`src/rtl/angle_step_sequencer_pkg.sv`:
```
`default_nettype none
// ============================================================================
//  Module   : angle_seq_pkg
//  Desc     : Shared state encoding and constants for the angle step sequencer.
//  Revision : 1.0 - initial release
// ============================================================================
package angle_seq_pkg;

   typedef logic [2:0] seq_state_t;

   localparam seq_state_t c_IDLE       = 3'd0;
   localparam seq_state_t c_INIT       = 3'd1;
   localparam seq_state_t c_RUN_HI     = 3'd2;
   localparam seq_state_t c_RUN_LO     = 3'd3;
   localparam seq_state_t c_ABORT_FALL = 3'd4;
   localparam seq_state_t c_DONE       = 3'd5;

   localparam int c_MAX_STEPS    = 9999;
   localparam int c_INIT_CYC_DEF = 2;

endpackage
`default_nettype wire

```
`src/rtl/angle_step_sequencer_if.sv`:
```
`default_nettype none
// ============================================================================
//  Module   : angle_step_sequencer_if
//  Desc     : Command/status bundle between command logic and the sequencer.
//             half_div exists only when ANGLE_SEQ_RATE_PORT_EN is defined.
//  Revision : 1.0 - initial release
// ============================================================================
interface angle_step_sequencer_if #(
   parameter int CNT_W = 14
`ifdef ANGLE_SEQ_RATE_PORT_EN
   , parameter int DIV_W = 17
`endif
);
   logic             cmd_valid;
   logic             cmd_ready;
   logic [CNT_W-1:0] cmd_steps;
   logic             cmd_init;
   logic             abort;
   logic             busy;
   logic             done;
   logic             aborted;
   logic [CNT_W-1:0] steps_left;
`ifdef ANGLE_SEQ_RATE_PORT_EN
   logic [DIV_W-1:0] half_div;
`endif

   modport master (
`ifdef ANGLE_SEQ_RATE_PORT_EN
      output half_div,
`endif
      output cmd_valid, cmd_steps, cmd_init, abort,
      input  cmd_ready, busy, done, aborted, steps_left
   );

   modport slave (
`ifdef ANGLE_SEQ_RATE_PORT_EN
      input  half_div,
`endif
      input  cmd_valid, cmd_steps, cmd_init, abort,
      output cmd_ready, busy, done, aborted, steps_left
   );
endinterface
`default_nettype wire

```
`src/rtl/angle_step_sequencer_step_rate_divider.sv`:
```
`default_nettype none
// ============================================================================
//  Module   : step_rate_divider
//  Desc     : Half-period down-counter; tick marks the last cycle of a period.
//  Revision : 1.0 - initial release
// ============================================================================
module step_rate_divider #(
   parameter int DIV_W = 17
) (
   input  wire logic             clk,
   input  wire logic             rst_n,
   input  wire logic             load,
   input  wire logic [DIV_W-1:0] load_val,
   output logic                  tick
);
   logic [DIV_W-1:0] r_cnt;

   // Holds at zero after expiry; the sequencer always reloads on state change.
   always_ff @(posedge clk or negedge rst_n) begin
      if (!rst_n)
         r_cnt <= '0;
      else if (load)
         r_cnt <= load_val - DIV_W'(1);
      else if (r_cnt != '0)
         r_cnt <= r_cnt - DIV_W'(1);
   end

   assign tick = (r_cnt == '0);
endmodule
`default_nettype wire

```
`src/rtl/angle_step_sequencer.sv`:
```
`default_nettype none
// ============================================================================
//  Module   : angle_step_sequencer
//  Desc     : Drives sys_init_ctrl/rot_clk/rot_en so the BCD angle counter
//             advances a commanded number of steps. Optional macro:
//             ANGLE_SEQ_RATE_PORT_EN (run-time half-period input).
//  Revision : 1.0 - initial release
// ============================================================================
module angle_step_sequencer
   import angle_seq_pkg::*;
#(
   parameter int STEP_DIV = 100000,
   parameter int CNT_W    = 14,
   parameter int DIV_W    = 17,
   parameter int INIT_CYC = c_INIT_CYC_DEF
) (
   input  wire logic             fpga_clk,
   input  wire logic             sys_rst_n,
   angle_step_sequencer_if.slave cmd_if,
   output logic                  sys_init_ctrl,
   output logic                  rot_clk,
   output logic                  rot_en
);
   localparam int               c_INIT_W    = (INIT_CYC > 1) ? $clog2(INIT_CYC) : 1;
   localparam logic [c_INIT_W-1:0] c_INIT_LAST = c_INIT_W'(INIT_CYC - 1);
   localparam logic [DIV_W-1:0] c_HALF_DEF  = DIV_W'(STEP_DIV / 2);

   seq_state_t          r_state;
   seq_state_t          w_state_nxt;
   logic [CNT_W-1:0]    r_steps_left;
   logic [c_INIT_W-1:0] r_init_cnt;
   logic [DIV_W-1:0]    w_half;
   logic                r_cmd_ready, r_busy, r_done, r_aborted;
   logic                w_accept, w_tick, w_load, w_abort_exit;

   assign w_accept = cmd_if.cmd_valid && r_cmd_ready;

`ifdef ANGLE_SEQ_RATE_PORT_EN
   logic [DIV_W-1:0] r_half;
   logic [DIV_W-1:0] w_half_in;

   assign w_half_in = (cmd_if.half_div == '0) ? DIV_W'(1) : cmd_if.half_div;
   // The first RUN_HI load happens on the accept edge, before r_half updates.
   assign w_half    = w_accept ? w_half_in : r_half;

   always_ff @(posedge fpga_clk or negedge sys_rst_n) begin
      if (!sys_rst_n)
         r_half <= c_HALF_DEF;
      else if (w_accept)
         r_half <= w_half_in;
   end
`else
   assign w_half = c_HALF_DEF;
`endif

   always_comb begin
      w_state_nxt  = r_state;
      w_abort_exit = 1'b0;
      case (r_state)
         c_IDLE: begin
            if (w_accept) begin
               if (cmd_if.cmd_init)
                  w_state_nxt = c_INIT;
               else if (cmd_if.cmd_steps != '0)
                  w_state_nxt = c_RUN_HI;
               else
                  w_state_nxt = c_DONE;
            end
         end
         c_INIT: begin
            if (cmd_if.abort) begin
               w_state_nxt  = c_DONE;
               w_abort_exit = 1'b1;
            end else if (r_init_cnt == '0) begin
               w_state_nxt = (r_steps_left != '0) ? c_RUN_HI : c_DONE;
            end
         end
         c_RUN_HI: begin
            if (cmd_if.abort)
               w_state_nxt = c_ABORT_FALL;
            else if (w_tick)
               w_state_nxt = c_RUN_LO;
         end
         c_RUN_LO: begin
            if (cmd_if.abort) begin
               w_state_nxt  = c_DONE;
               w_abort_exit = 1'b1;
            end else if (w_tick) begin
               w_state_nxt = (r_steps_left != '0) ? c_RUN_HI : c_DONE;
            end
         end
         c_ABORT_FALL: begin
            w_state_nxt  = c_DONE;
            w_abort_exit = 1'b1;
         end
         c_DONE:  w_state_nxt = c_IDLE;
         default: w_state_nxt = c_IDLE;
      endcase
   end

   assign w_load = (w_state_nxt != r_state) &&
                   ((w_state_nxt == c_RUN_HI) || (w_state_nxt == c_RUN_LO));

   step_rate_divider #(
      .DIV_W (DIV_W)
   ) u_step_rate_divider (
      .clk      (fpga_clk),
      .rst_n    (sys_rst_n),
      .load     (w_load),
      .load_val (w_half),
      .tick     (w_tick)
   );

   // Outputs are registered from the next state so they align with it.
   always_ff @(posedge fpga_clk or negedge sys_rst_n) begin
      if (!sys_rst_n) begin
         r_state       <= c_IDLE;
         r_steps_left  <= '0;
         r_init_cnt    <= '0;
         r_cmd_ready   <= 1'b1;
         r_busy        <= 1'b0;
         r_done        <= 1'b0;
         r_aborted     <= 1'b0;
         sys_init_ctrl <= 1'b0;
         rot_clk       <= 1'b0;
         rot_en        <= 1'b0;
      end else begin
         r_state <= w_state_nxt;

         if (w_accept)
            r_steps_left <= cmd_if.cmd_steps;
         else if ((r_state == c_RUN_HI) && (w_state_nxt == c_RUN_LO))
            r_steps_left <= r_steps_left - CNT_W'(1);

         if ((w_state_nxt == c_INIT) && (r_state != c_INIT))
            r_init_cnt <= c_INIT_LAST;
         else if (r_init_cnt != '0)
            r_init_cnt <= r_init_cnt - c_INIT_W'(1);

         r_cmd_ready   <= (w_state_nxt == c_IDLE);
         r_busy        <= (w_state_nxt != c_IDLE) && (w_state_nxt != c_DONE);
         r_done        <= (w_state_nxt == c_DONE);
         r_aborted     <= (w_state_nxt == c_DONE) && w_abort_exit;
         sys_init_ctrl <= (w_state_nxt == c_INIT);
         rot_clk       <= (w_state_nxt == c_RUN_HI) || (w_state_nxt == c_ABORT_FALL);
         rot_en        <= (w_state_nxt == c_RUN_HI) || (w_state_nxt == c_RUN_LO);
      end
   end

   assign cmd_if.cmd_ready  = r_cmd_ready;
   assign cmd_if.busy       = r_busy;
   assign cmd_if.done       = r_done;
   assign cmd_if.aborted    = r_aborted;
   assign cmd_if.steps_left = r_steps_left;

endmodule
`default_nettype wire

```
`src/flat_wrapper.sv`:
```
// flat-port wrapper written by rule: the top's interface ports become plain ports
module angle_step_sequencer_flat import angle_seq_pkg::*;
#(
   parameter int STEP_DIV = 100000,
   parameter int CNT_W    = 14,
   parameter int DIV_W    = 17,
   parameter int INIT_CYC = c_INIT_CYC_DEF
)
  (fpga_clk, sys_rst_n, sys_init_ctrl, rot_clk, rot_en, cmd_if_cmd_valid, cmd_if_cmd_steps, cmd_if_cmd_init, cmd_if_abort, cmd_if_cmd_ready, cmd_if_busy, cmd_if_done, cmd_if_aborted, cmd_if_steps_left);
  angle_step_sequencer_if #(.CNT_W(CNT_W)) cmd_if_i ();
  input  wire logic fpga_clk;
  input  wire logic sys_rst_n;
  output logic sys_init_ctrl;
  output logic rot_clk;
  output logic rot_en;
  input wire logic [$bits(cmd_if_i.cmd_valid)-1:0] cmd_if_cmd_valid;
  input wire logic [$bits(cmd_if_i.cmd_steps)-1:0] cmd_if_cmd_steps;
  input wire logic [$bits(cmd_if_i.cmd_init)-1:0] cmd_if_cmd_init;
  input wire logic [$bits(cmd_if_i.abort)-1:0] cmd_if_abort;
  output wire logic [$bits(cmd_if_i.cmd_ready)-1:0] cmd_if_cmd_ready;
  output wire logic [$bits(cmd_if_i.busy)-1:0] cmd_if_busy;
  output wire logic [$bits(cmd_if_i.done)-1:0] cmd_if_done;
  output wire logic [$bits(cmd_if_i.aborted)-1:0] cmd_if_aborted;
  output wire logic [$bits(cmd_if_i.steps_left)-1:0] cmd_if_steps_left;
  assign cmd_if_i.cmd_valid = cmd_if_cmd_valid;
  assign cmd_if_i.cmd_steps = cmd_if_cmd_steps;
  assign cmd_if_i.cmd_init = cmd_if_cmd_init;
  assign cmd_if_i.abort = cmd_if_abort;
  assign cmd_if_cmd_ready = cmd_if_i.cmd_ready;
  assign cmd_if_busy = cmd_if_i.busy;
  assign cmd_if_done = cmd_if_i.done;
  assign cmd_if_aborted = cmd_if_i.aborted;
  assign cmd_if_steps_left = cmd_if_i.steps_left;
  angle_step_sequencer #(.STEP_DIV(STEP_DIV), .CNT_W(CNT_W), .DIV_W(DIV_W), .INIT_CYC(INIT_CYC)) u_core (.fpga_clk(fpga_clk), .sys_rst_n(sys_rst_n), .cmd_if(cmd_if_i), .sys_init_ctrl(sys_init_ctrl), .rot_clk(rot_clk), .rot_en(rot_en));
endmodule
```
`config.mk`:
```
export PLATFORM = ihp-sg13g2
export DESIGN_NAME = angle_step_sequencer_flat
export DESIGN_NICKNAME = d
export VERILOG_FILES = /design/src/rtl/angle_step_sequencer_pkg.sv /design/src/rtl/angle_step_sequencer_if.sv /design/src/rtl/angle_step_sequencer_step_rate_divider.sv /design/src/rtl/angle_step_sequencer.sv /design/src/flat_wrapper.sv
export SDC_FILE = /design/constraint.sdc
export NUM_CORES = 1
export LEC_CHECK = 0
export ABC_AREA = 1
export BUFFER_PORTS_ARGS = -buffer_cell sg13g2_buf_2
export CAP_MARGIN = 0
export CORE_AREA = 18 18 119 97
export DETAILED_ROUTE_END_ITERATION = 6
export DIE_AREA = 0 0 137 115
export HOLD_SLACK_MARGIN = 0.08
export PLACE_DENSITY = 0.77
export SLEW_MARGIN = 0
export SYNTH_ARGS = -nofsm -noshare
export SYNTH_HDL_FRONTEND = slang
export SYNTH_SLANG_ARGS = --single-unit
```
`constraint.sdc`:
```
create_clock -name fpga_clk -period 2.2 [get_ports fpga_clk]
set_input_delay 0.11 -clock fpga_clk [delete_from_list [all_inputs] [get_ports fpga_clk]]
set_output_delay 0.11 -clock fpga_clk [all_outputs]
set_load 0.02 [all_outputs]
```
==> results of run 1 <==
-- cells by family after synthesis --
family                 count (synthesis)
AND/OR/NAND/NOR                      138
XOR/XNOR                              10
AO/OA/AOI/OAI                         50
buffers and inverters                 42
flip-flops                            41
-- per-layer routing --
layer	global-route usage, %	part of all wire [%]
Metal3	10.5	44
Metal4	0	0.84
Metal2	17.0	55
Metal5	0	0
-- where the power goes --
group          switching, mW  internal, mW
Combinational          0.542         0.347
Clock                  0.164         0.160
Sequential             0.120          1.35
Total                  0.826          1.85
-- worst paths after layout --
check	cells past startpoint	start	to	slack [ps]
setup reg to reg	19	u_core.u_step_rate_divider.r_cnt[2]$_DFFE_PN0P_	u_core.u_step_rate_divider.r_cnt[15]$_DFFE_PN0P_	240
setup / recovery	19	u_core.u_step_rate_divider.r_cnt[2]$_DFFE_PN0P_	u_core.u_step_rate_divider.r_cnt[15]$_DFFE_PN0P_	240
hold / removal	3	cmd_if_cmd_steps[11]	u_core.cmd_if.steps_left[11]$_DFFE_PN0P_	110
min in group asynchronous	1	sys_rst_n	u_core.cmd_if.steps_left[13]$_DFFE_PN0P_	150
hold reg to reg	2	u_core.u_step_rate_divider.r_cnt[16]$_DFFE_PN0P_	u_core.u_step_rate_divider.r_cnt[16]$_DFFE_PN0P_	310
max in group asynchronous	3	sys_rst_n	u_core.u_step_rate_divider.r_cnt[4]$_DFFE_PN0P_	1570
-- Yosys cell counts, drive strengths merged --
library cell | count | area, um2
a21o | 1 | 12.7
a21oi | 29 | 274
and2 | 1 | 9.07
and3 | 1 | 12.7
buf | 6 | 76.2
dfrbpq | 41 | 2010
inv | 36 | 209
nand2 | 42 | 312
nand2b | 6 | 59.9
nand3 | 11 | 99.8
nand3b | 1 | 12.7
nand4 | 7 | 76.2
nor2 | 46 | 356
nor2b | 7 | 63.5
nor3 | 12 | 160
nor4 | 4 | 43.5
o21ai | 20 | 181
xnor2 | 8 | 116
xor2 | 2 | 29.0
-- cell type report --
type / count / area [um2] / share of cell area, %
Sequential cell: 41 / 2010 / 41.9
Multi-Input combinational cell: 198 / 1830 / 38.1
Timing Repair Buffer: 64 / 581 / 12.1
Inverter: 36 / 209 / 4.35
Clock buffer: 9 / 131 / 2.72
Clock inverter: 7 / 38.1 / 0.795
-- repair_timing --
item	CTS	global route
endpoints found under the setup margin	0	23
setup buffers	0	4
hold buffers	1	0
gates resized for setup	0	5
endpoints found under the hold margin	1	0
-- through the flow --
step                      util (%)  setup WS, ps  cells
final                         63.2           236    355
after global routing          63.2          16.0    355
after CTS                     62.3          28.9    351
after detailed placement      59.8          48.1    334
after global placement        59.8           115    334
after floorplan                  -           303    281
-- worst max-delay path, cell delays in order (launching register included) --
cell and delay (ps):
dfrbpq_1 190, nor2_1 80, nand2_2 80, nor2_2 100
nand4_1 160, nor2_2 80, nand2_1 90, nor2b_2 80
nand3_1 130, nor2_2 120, a21oi_1 90, nor2_1 60
nand2_1 100, nor2_1 70, nor2_1 40, nand2_1 50
nand2_2 80, buf_8 100, nand2_2 30, nor2b_1 90
==> flow_summary.json, run 1 <==
{
  "core_area_mm2": 0.00758,
  "cts_tree": "done",
  "die_w_um": 137,
  "fin_crit_sh_pct": 89.3,
  "grt_max_degree": 9,
  "n_antenna_cell": 0,
  "hold_viol": 0,
  "drt_pass1_iterations": 4,
  "grt_pass1_wl_um": 11700,
  "drv_slew": 0,
  "setup_viol": 0,
  "grt_pass1_vias": 2030,
  "yosysSeqAreaShare_pct": 48.9,
  "drc_errors": 0,
  "syn_nets": 300,
  "status": "finished, final reports clean",
  "largest_reg_flops": 17,
  "postRouteAntennaNets": 0,
  "wl_metal3_um": 3190,
  "initial_core_util_pct": 54.2,
  "first_iter_violations": 93,
  "relSlewSlack_pct": 91.2,
  "crit_type": "reg2reg",
  "htree_levels": 3,
  "fin_total_pwr_mw": 2.68,
  "num_rows": 20,
  "vias": 1993,
  "vdd_ir_drop_max_uv": 4530,
  "drv_fanout": 0,
  "cts_buffers": 9,
  "startpoint_type": "register",
  "n_fill_cell": 418,
  "wl_um": 7170,
  "dpl_cell_area_mm2": 0.00454,
  "leakagePower_nw": 195,
  "yosysWarnings": 1,
  "globalRouteTotalUtil_pct": 6.61,
  "antenna_found_initial": 0,
  "top_register": "u_core.u_step_rate_divider.r_cnt",
  "ys_ff_latch": 41,
  "drt-metal2-wl_um": 3920,
  "required_ps": 2300,
  "drive_above_1_share_pct": 20.8,
  "syn2layout_area_growth_pct": 16.6,
  "synth.area.mux_share_pct": 0,
  "clock_latency_ps": 220,
  "cp_data_arrival_time_ps": 2070,
  "synthCells": 281,
  "die_h_um": 115,
  "clkTransAtPathRegs_ps": 40,
  "skew_ps": 3.50,
  "pin_count": 40,
  "overflow": 0,
  "min_path_type": "in2reg",
  "root_buffer": "buf_4",
  "synth_compound_area_share_pct": 11.4,
  "endpoint_kind": "register",
  "tapCellCount": 0,
  "cts_sinks": 41,
  "final_cell_mix": "inv_1 (42), buf_2 (41), dfrbpq_1 (41), nor2_1 (40), nand2_1 (38)",
  "timing.fmax_mhz": 509,
  "tns_ps": 0,
  "max-cap-violations": 0,
  "cellPowerDensity_mw_per_mm2": 559,
  "period_needed_ps": 1960,
  "synthXorXnorAreaFrac_pct": 3.53,
  "synth-simple-area-share_pct": 29.3,
  "dieArea_mm2": 0.0158,
  "port_buffers": 39,
  "whs_ps": 109,
  "postSynthAreaPerCell_um2": 14.6,
  "routabilityCongestion": 0.475,
  "rsz0062_at_grt": "no",
  "tightestPinTransition_ps": 220,
  "fin_area_mm2": 0.00480,
  "synth_comb_area_leader": "simple AND/OR/NAND/NOR gates",
  "fin_nets": 369,
  "wl_per_cell_um": 20.2,
  "cts_buffer_depth": 2,
  "path_max_fanout": 6,
  "syn_area_mm2": 0.00411,
  "final_common_cell": "inv_1",
  "dr_wl_metal4_um": 60,
  "dp_hpwl_um": 5860,
  "via_per_inst": 5.61,
  "synth.distinct_cells": 26
}
Note: power is estimated with default switching activity, not from simulation.
==> run 2, diff against run 1 <==
ABC_AREA = default   (was 1)
CORE_AREA = 18 18 117 95   (was 18 18 119 97)
DIE_AREA = 0 0 135 113   (was 0 0 137 115)
==> run 2 against run 1 <==
  * Critical path depth shrank 12
  * Maximum frequency grew 20%
  * Cell count shrank 12%
  * Sequential cell count is the same
  * Core utilization shrank 0.45 points
  * Clock skew grew 5.2 ps
  * Total power shrank 4.5%
  * Synthesized area shrank 5.3%
  * Critical path type unchanged
  * Largest cell class unchanged
==> flow_summary.json, run 2 <==
{
  "status": "finished, final reports clean",
  "clock_latency_ps": 230,
  "drv_fanout": 0,
  "drive_above_1_share_pct": 17.8,
  "root_buffer": "buf_4",
  "core_area_mm2": 0.00744,
  "r2r-start": "u_core.u_step_rate_divider.r_cnt[9]$_DFFE_PN0P_",
  "max-cap-violations": 0,
  "syn_nets": 258,
  "startpoint_type": "register",
  "synth_commonest_cells": "dfrbpq_1 (41), nand2_1 (40), o21ai_1 (27), nor2_1 (20), xor2_1 (10)",
  "die_w_um": 135,
  "initial_core_util_pct": 52.3,
  "period_needed_ps": 1640,
  "cellPowerDensity_mw_per_mm2": 548,
  "largest_reg_flops": 17,
  "top_register": "u_core.u_step_rate_divider.r_cnt",
  "htree_levels": 3,
  "yosys-top-cells-area": "dfrbpq_1 (52%), nand2_1 (7.5%), o21ai_1 (6.3%)",
  "final_common_cell": "dfrbpq_1",
  "routabilityCongestion": 0.501,
  "overflow": 0,
  "ys_ff_latch": 41,
  "endpoint_kind": "register",
  "synthCells": 239,
  "n_antenna_cell": 0,
  "dp_hpwl_um": 5360,
  "rsz0062_at_grt": "no",
  "vias": 1836,
  "utilization_pct": 62.8,
  "wl_per_cell_um": 22.2,
  "leakagePower_nw": 197,
  "tns_ps": 0,
  "tapCellCount": 0,
  "postSynthAreaPerCell_um2": 16.3,
  "synth.distinct_cells": 28,
  "timing.fmax_mhz": 610,
  "postRouteAntennaNets": 0,
  "via_per_inst": 5.85,
  "dieArea_mm2": 0.0153,
  "crit_start": "u_core.u_step_rate_divider.r_cnt[9]$_DFFE_PN0P_",
  "n_fill_cell": 392,
  "vdd_ir_drop_max_uv": 3510,
  "dp_slack_ps": 601,
  "timing.final.ws_setup_ps": 561,
  "cts_buffers": 9,
  "cts_sinks": 41,
  "dpl_cell_area_mm2": 0.00427,
  "drc_errors": 0,
  "reg2reg_depth": 7,
  "skew_ps": 8.75,
  "yosysWarnings": 1,
  "yosysSeqAreaShare_pct": 51.6,
  "drt_pass1_iterations": 4,
  "grt_max_degree": 9,
  "yosysTopAreaCellShare_pct": 51.6,
  "antenna_found_initial": 0,
  "port_buffers": 39,
  "r2r_end": "u_core.u_step_rate_divider.r_cnt[0]$_DFFE_PN0P_",
  "setup_viol": 0,
  "cp_data_arrival_time_ps": 1740,
  "final_cell_mix": "dfrbpq_1 (41), nand2_1 (40), buf_2 (39), o21ai_1 (27), nor2_1 (20)",
  "cts_buffer_depth": 2,
  "cts_tree": "done",
  "drt-metal2-wl_um": 3470,
  "ys.flop_type": "dfrbpq_1",
  "ff2ff_setup_slack_ps": 560,
  "ctsHoldBuffers": 14,
  "drv_slew": 0,
  "crit_type": "reg2reg",
  "synth_top_cell_by_area": "dfrbpq_1",
  "fin_area_mm2": 0.00467,
  "grt_pass1_vias": 1938,
  "wl_um": 6970,
  "fin_crit_sh_pct": 74.5,
  "dr_wl_metal4_um": 176,
  "globalRouteTotalUtil_pct": 6.85,
  "grt_pass1_wl_um": 11400,
  "num_rows": 20,
  "fin_nets": 328,
  "cts_setup_buffers": 0,
  "topRoutingLayerUsed": "Metal5",
  "pin_count": 40,
  "cts-resized-gates": 0,
  "syn2layout_area_growth_pct": 20.0,
  "syn_area_mm2": 0.00389,
  "relSlewSlack_pct": 87.4,
  "die_h_um": 113,
  "required_ps": 2300,
  "min_path_type": "in2async",
  "path_max_fanout": 7,
  "clkTransAtPathRegs_ps": 40,
  "first_iter_violations": 123,
  "tightestPinTransition_ps": 316,
  "yosysMostFrequentCell": "dfrbpq_1",
  "hold_viol": 0,
  "wl_metal3_um": 3320
}
run 2: cell count changes after synthesis, sizes merged, moves of 3 or more:
| cell | before | now |
|---|---|---|
| inv | 36 | 8 |
| nor2 | 46 | 20 |
| a21oi | 29 | 9 |
| nor4 | 4 | 12 |
| xor2 | 2 | 10 |
| o21ai | 20 | 27 |
| and2 | 1 | 6 |
| or2 | 0 | 5 |
| nand2b | 6 | 9 |
| nor2b | 7 | 4 |
| nor3 | 12 | 9 |
| or3 | 0 | 3 |
run 2: worst max path at each step:
stage | endpoint | slack, ps | cells after the start
global placement | u_core.u_step_rate_divider.r_cnt[0]$_DFFE_PN0P_ | 680 | 7
global route | u_core.u_step_rate_divider.r_cnt[1]$_DFFE_PN0P_ | 390 | 7
CTS | u_core.u_step_rate_divider.r_cnt[0]$_DFFE_PN0P_ | 590 | 7
detailed placement | u_core.u_step_rate_divider.r_cnt[0]$_DFFE_PN0P_ | 600 | 7
finish | u_core.u_step_rate_divider.r_cnt[0]$_DFFE_PN0P_ | 560 | 7
floorplan | u_core.rot_clk$_DFF_PN0_ | 770 | 6
run 2: power by group:
part	internal [mW]	switching, mW
sequential	1.35	0.153
combinational	0.319	0.402
clock	0.160	0.174
run 2: cells by family (layout without fill, tap and decap cells):
family          count (synthesis)  count (layout)  synth area share, %
simple gates                  126             126                 29.4
flops                          41              41                 51.6
compound gates                 39              39                 9.32
xor+xnor                       17              17                 6.34
buf+inv                        15              90                 2.84
mux                             1               1                0.466
run 2: layout make-up:
cell class	instances	area [um2]	area share, %
clock buffer	9	131	2.80
timing repair buffer	66	677	14.5
multi-input combinational	183	1770	38.0
clock inverter	7	38.1	0.816
sequential	41	2010	43.0
inverter	8	43.5	0.932
run 2: metrics by stage:
| step | power, mW | hold WS [ps] | cells |
|---|---|---|---|
| 2_1_floorplan | 1.97 | 206 | 239 |
| 3_3_place_gp | 2.22 | 279 | 284 |
| 3_5_place_dp | 2.23 | 283 | 284 |
| 4_1_cts | 2.58 | 97.9 | 314 |
| 5_1_grt | 2.71 | 90.3 | 314 |
| 6_report | 2.56 | 103 | 314 |
run 2: critical path, stage by stage, from the launching register on:
cell      delay [ps]
dfrbpq_1         200
nor4_1           270
nand2_1          300
or4_2            310
nand2b_1          70
nand2_1          150
buf_1            170
o21ai_1           60
run 2: per-layer routing:
metal   global-route usage (%)  vias up
Metal4                       0        2
Metal3                    11.5       25
Metal1                       -      995
Metal5                       0        -
Metal2                    16.5      814
==> run 3, diff against run 2 <==
ABC_AREA = 1   (was default)
CORE_AREA = 18 18 119 97   (was 18 18 117 95)
DIE_AREA = 0 0 137 115   (was 0 0 135 113)
clock period = 1.6 ns   (was 2.2 ns; I/O delays follow)
==> run 3 against run 2 <==
  * Total power increased by 55%
  * Clock skew down 3.2 ps
  * The run now ends with setup timing unresolved
  * Critical path type unchanged
  * Clock-buffer cell count unchanged
  * Sequential cell count did not move
==> flow_summary.json, run 3 (synthesized netlist as in run 1, its figures left out) <==
{
  "fin_cells": 442,
  "placed_cells": 381,
  "wl_um": 8920,
  "ff2ff_setup_slack_ps": -320,
  "die_w_um": 137,
  "tns_ps": -7160,
  "path_max_fanout": 7,
  "dieArea_mm2": 0.0158,
  "wl_per_cell_um": 20.2,
  "drc_errors": 0,
  "antenna_found_initial": 0,
  "pin_count": 40,
  "via_per_inst": 5.41,
  "clock_latency_ps": 230,
  "cts_buffer_depth": 2,
  "timing.final.ws_setup_ps": -316,
  "tightestPinTransition_ps": 258,
  "drive_above_1_share_pct": 26.0,
  "vdd_ir_drop_max_uv": 9740,
  "fin_nets": 456,
  "min_path_cells": 3,
  "r2r-start": "u_core.u_step_rate_divider.r_cnt[5]$_DFFE_PN0P_",
  "cellPowerDensity_mw_per_mm2": 702,
  "dr_wl_metal4_um": 378,
  "crit_chain": "inv_2, nand3b_1, nor2_2, nand4_1, nor2_2, nand2_2, nor2b_2, buf_1, nand2_2, nor2_2, nor2_2, o21ai_1, nand3_1, nor3_2, nand2_1, nand2_2, buf_8, inv_8, nor3_2",
  "grt_pass1_wl_um": 14000,
  "n_fill_cell": 335,
  "vias": 2390,
  "final_common_cell": "buf_1",
  "grt_max_degree": 9,
  "setup_viol": 38,
  "reg2reg_depth": 19,
  "max-cap-violations": 0,
  "period_needed_ps": 1920,
  "drv_fanout": 0,
  "n_antenna_cell": 0,
  "critical_path.max_stage_delay_ps": 190,
  "timing.fmax_mhz": 522,
  "tapCellCount": 0,
  "r2r_end": "u_core.u_step_rate_divider.r_cnt[11]$_DFFE_PN0P_",
  "routabilityCongestion": 0.469,
  "globalRouteTotalUtil_pct": 7.92,
  "rsz0062_at_grt": "yes",
  "hold_viol": 0,
  "largest_reg_flops": 17,
  "fin_crit_sh_pct": 120,
  "status": "finished with violations",
  "overflow": 0,
  "drt-metal2-wl_um": 4920,
  "dp_hpwl_um": 6070,
  "skew_ps": 5.51,
  "min_path_type": "in2reg",
  "syn2layout_area_growth_pct": 36.9,
  "hold_end": "u_core.cmd_if.steps_left[0]$_DFFE_PN0P_",
  "cts_buffers": 9,
  "initial_core_util_pct": 54.2,
  "path_common_cell": "nor2_2",
  "cts_tree": "done",
  "grt_pass1_vias": 2399,
  "startpoint_type": "register",
  "violations": "setup timing",
  "htree_levels": 3,
  "slowest_stage": "dfrbpq_2",
  "clkTransAtPathRegs_ps": 50,
  "dpl_cell_area_mm2": 0.00490,
  "core_area_mm2": 0.00758,
  "required_ps": 1700,
  "hold_start": "cmd_if_cmd_steps[0]",
  "drt_pass1_iterations": 4,
  "utilization_pct": 74.2,
  "wl_metal3_um": 3630,
  "leakagePower_nw": 162,
  "crit_type": "reg2reg",
  "top_register": "u_core.u_step_rate_divider.r_cnt",
  "cts_sinks": 41,
  "fin_area_mm2": 0.00563,
  "cp_data_arrival_time_ps": 2020,
  "drv_slew": 0,
  "endpoint_kind": "register",
  "num_rows": 20,
  "final_cell_mix": "buf_1 (95), buf_2 (45), dfrbpq_1 (37), inv_1 (36), nand2_1 (30)",
  "relSlewSlack_pct": 89.7,
  "root_buffer": "buf_4",
  "port_buffers": 39,
  "fin_total_pwr_mw": 3.95,
  "postRouteAntennaNets": 0,
  "first_iter_violations": 132,
  "die_h_um": 115
}
-- run 3: cell types whose count changed in the layout (fill, tap and decap cells not counted), sizes merged, moves of 3 or more --
cell,change
nor2b,+3
nor3,+3
and2,-5
nor2,+26
nand2b,-3
dlygate4sd3,-9
o21ai,-7
a21oi,+20
inv,+28
or3,-3
or2,-5
xor2,-8
nor4,-8
buf,+94
-- run 3: worst max-delay path by stage --
stage	start	to	depth (start not counted)
floorplan	u_core.cmd_if.steps_left[1]$_DFFE_PN0P_	u_core.u_step_rate_divider.r_cnt[15]$_DFFE_PN0P_	13
global placement	u_core.u_step_rate_divider.r_cnt[5]$_DFFE_PN0P_	u_core.u_step_rate_divider.r_cnt[4]$_DFFE_PN0P_	18
detailed placement	u_core.u_step_rate_divider.r_cnt[5]$_DFFE_PN0P_	u_core.u_step_rate_divider.r_cnt[2]$_DFFE_PN0P_	17
CTS	u_core.cmd_if.steps_left[1]$_DFFE_PN0P_	u_core.u_step_rate_divider.r_cnt[4]$_DFFE_PN0P_	17
global route	u_core.u_step_rate_divider.r_cnt[5]$_DFFE_PN0P_	u_core.u_step_rate_divider.r_cnt[11]$_DFFE_PN0P_	19
finish	u_core.u_step_rate_divider.r_cnt[5]$_DFFE_PN0P_	u_core.u_step_rate_divider.r_cnt[11]$_DFFE_PN0P_	19
-- run 3: per-layer routing --
metal / part of all wire (%) / GRT usage [%]
Metal2: 55 / 21.4
Metal3: 41 / 11.2
Metal4: 4.2 / 0.885
Metal5: 0 / 0
-- run 3: report_power, final --
part           internal [mW]  total [mW]  switching, mW
registers               1.86        1.99          0.128
logic                  0.634        1.51          0.876
clock network          0.220       0.457          0.237
-- run 3: layout make-up --
cell class | count | area, um2 | area share, %
inverters | 36 | 220 | 3.90
clock buffers | 9 | 131 | 2.32
clock inverters | 7 | 38.1 | 0.677
flip-flops and latches | 41 | 2020 | 35.8
multi-input cells | 198 | 1920 | 34.2
repair buffers | 151 | 1300 | 23.1
-- run 3: critical path, delay by kind of cell, from the launching register on --
kind | cells | cell delay [ps]
AOI/OAI and AO/OA | 1 | 110
buffers and inverters | 4 | 250
DFF | 1 | 190
and+or+nand+nor | 14 | 1250
-- run 3: metrics by stage --
step	worst slack (ps)	hold WS (ps)
6_report	-316	89.9
5_1_grt	-479	95.0
4_1_cts	-181	83.8
3_5_place_dp	-263	289
3_3_place_gp	-211	292
2_1_floorplan	-259	177
-- run 3: repair_timing --
item / 4_1_cts / 5_1_grt
setup buffers: 36 / 11
endpoints found under the hold margin: 4 / 1
gates resized for setup: 12 / 32
setup endpoints to repair: 36 / 40
hold buffers: 4 / 1
pin swaps: 3 / 12
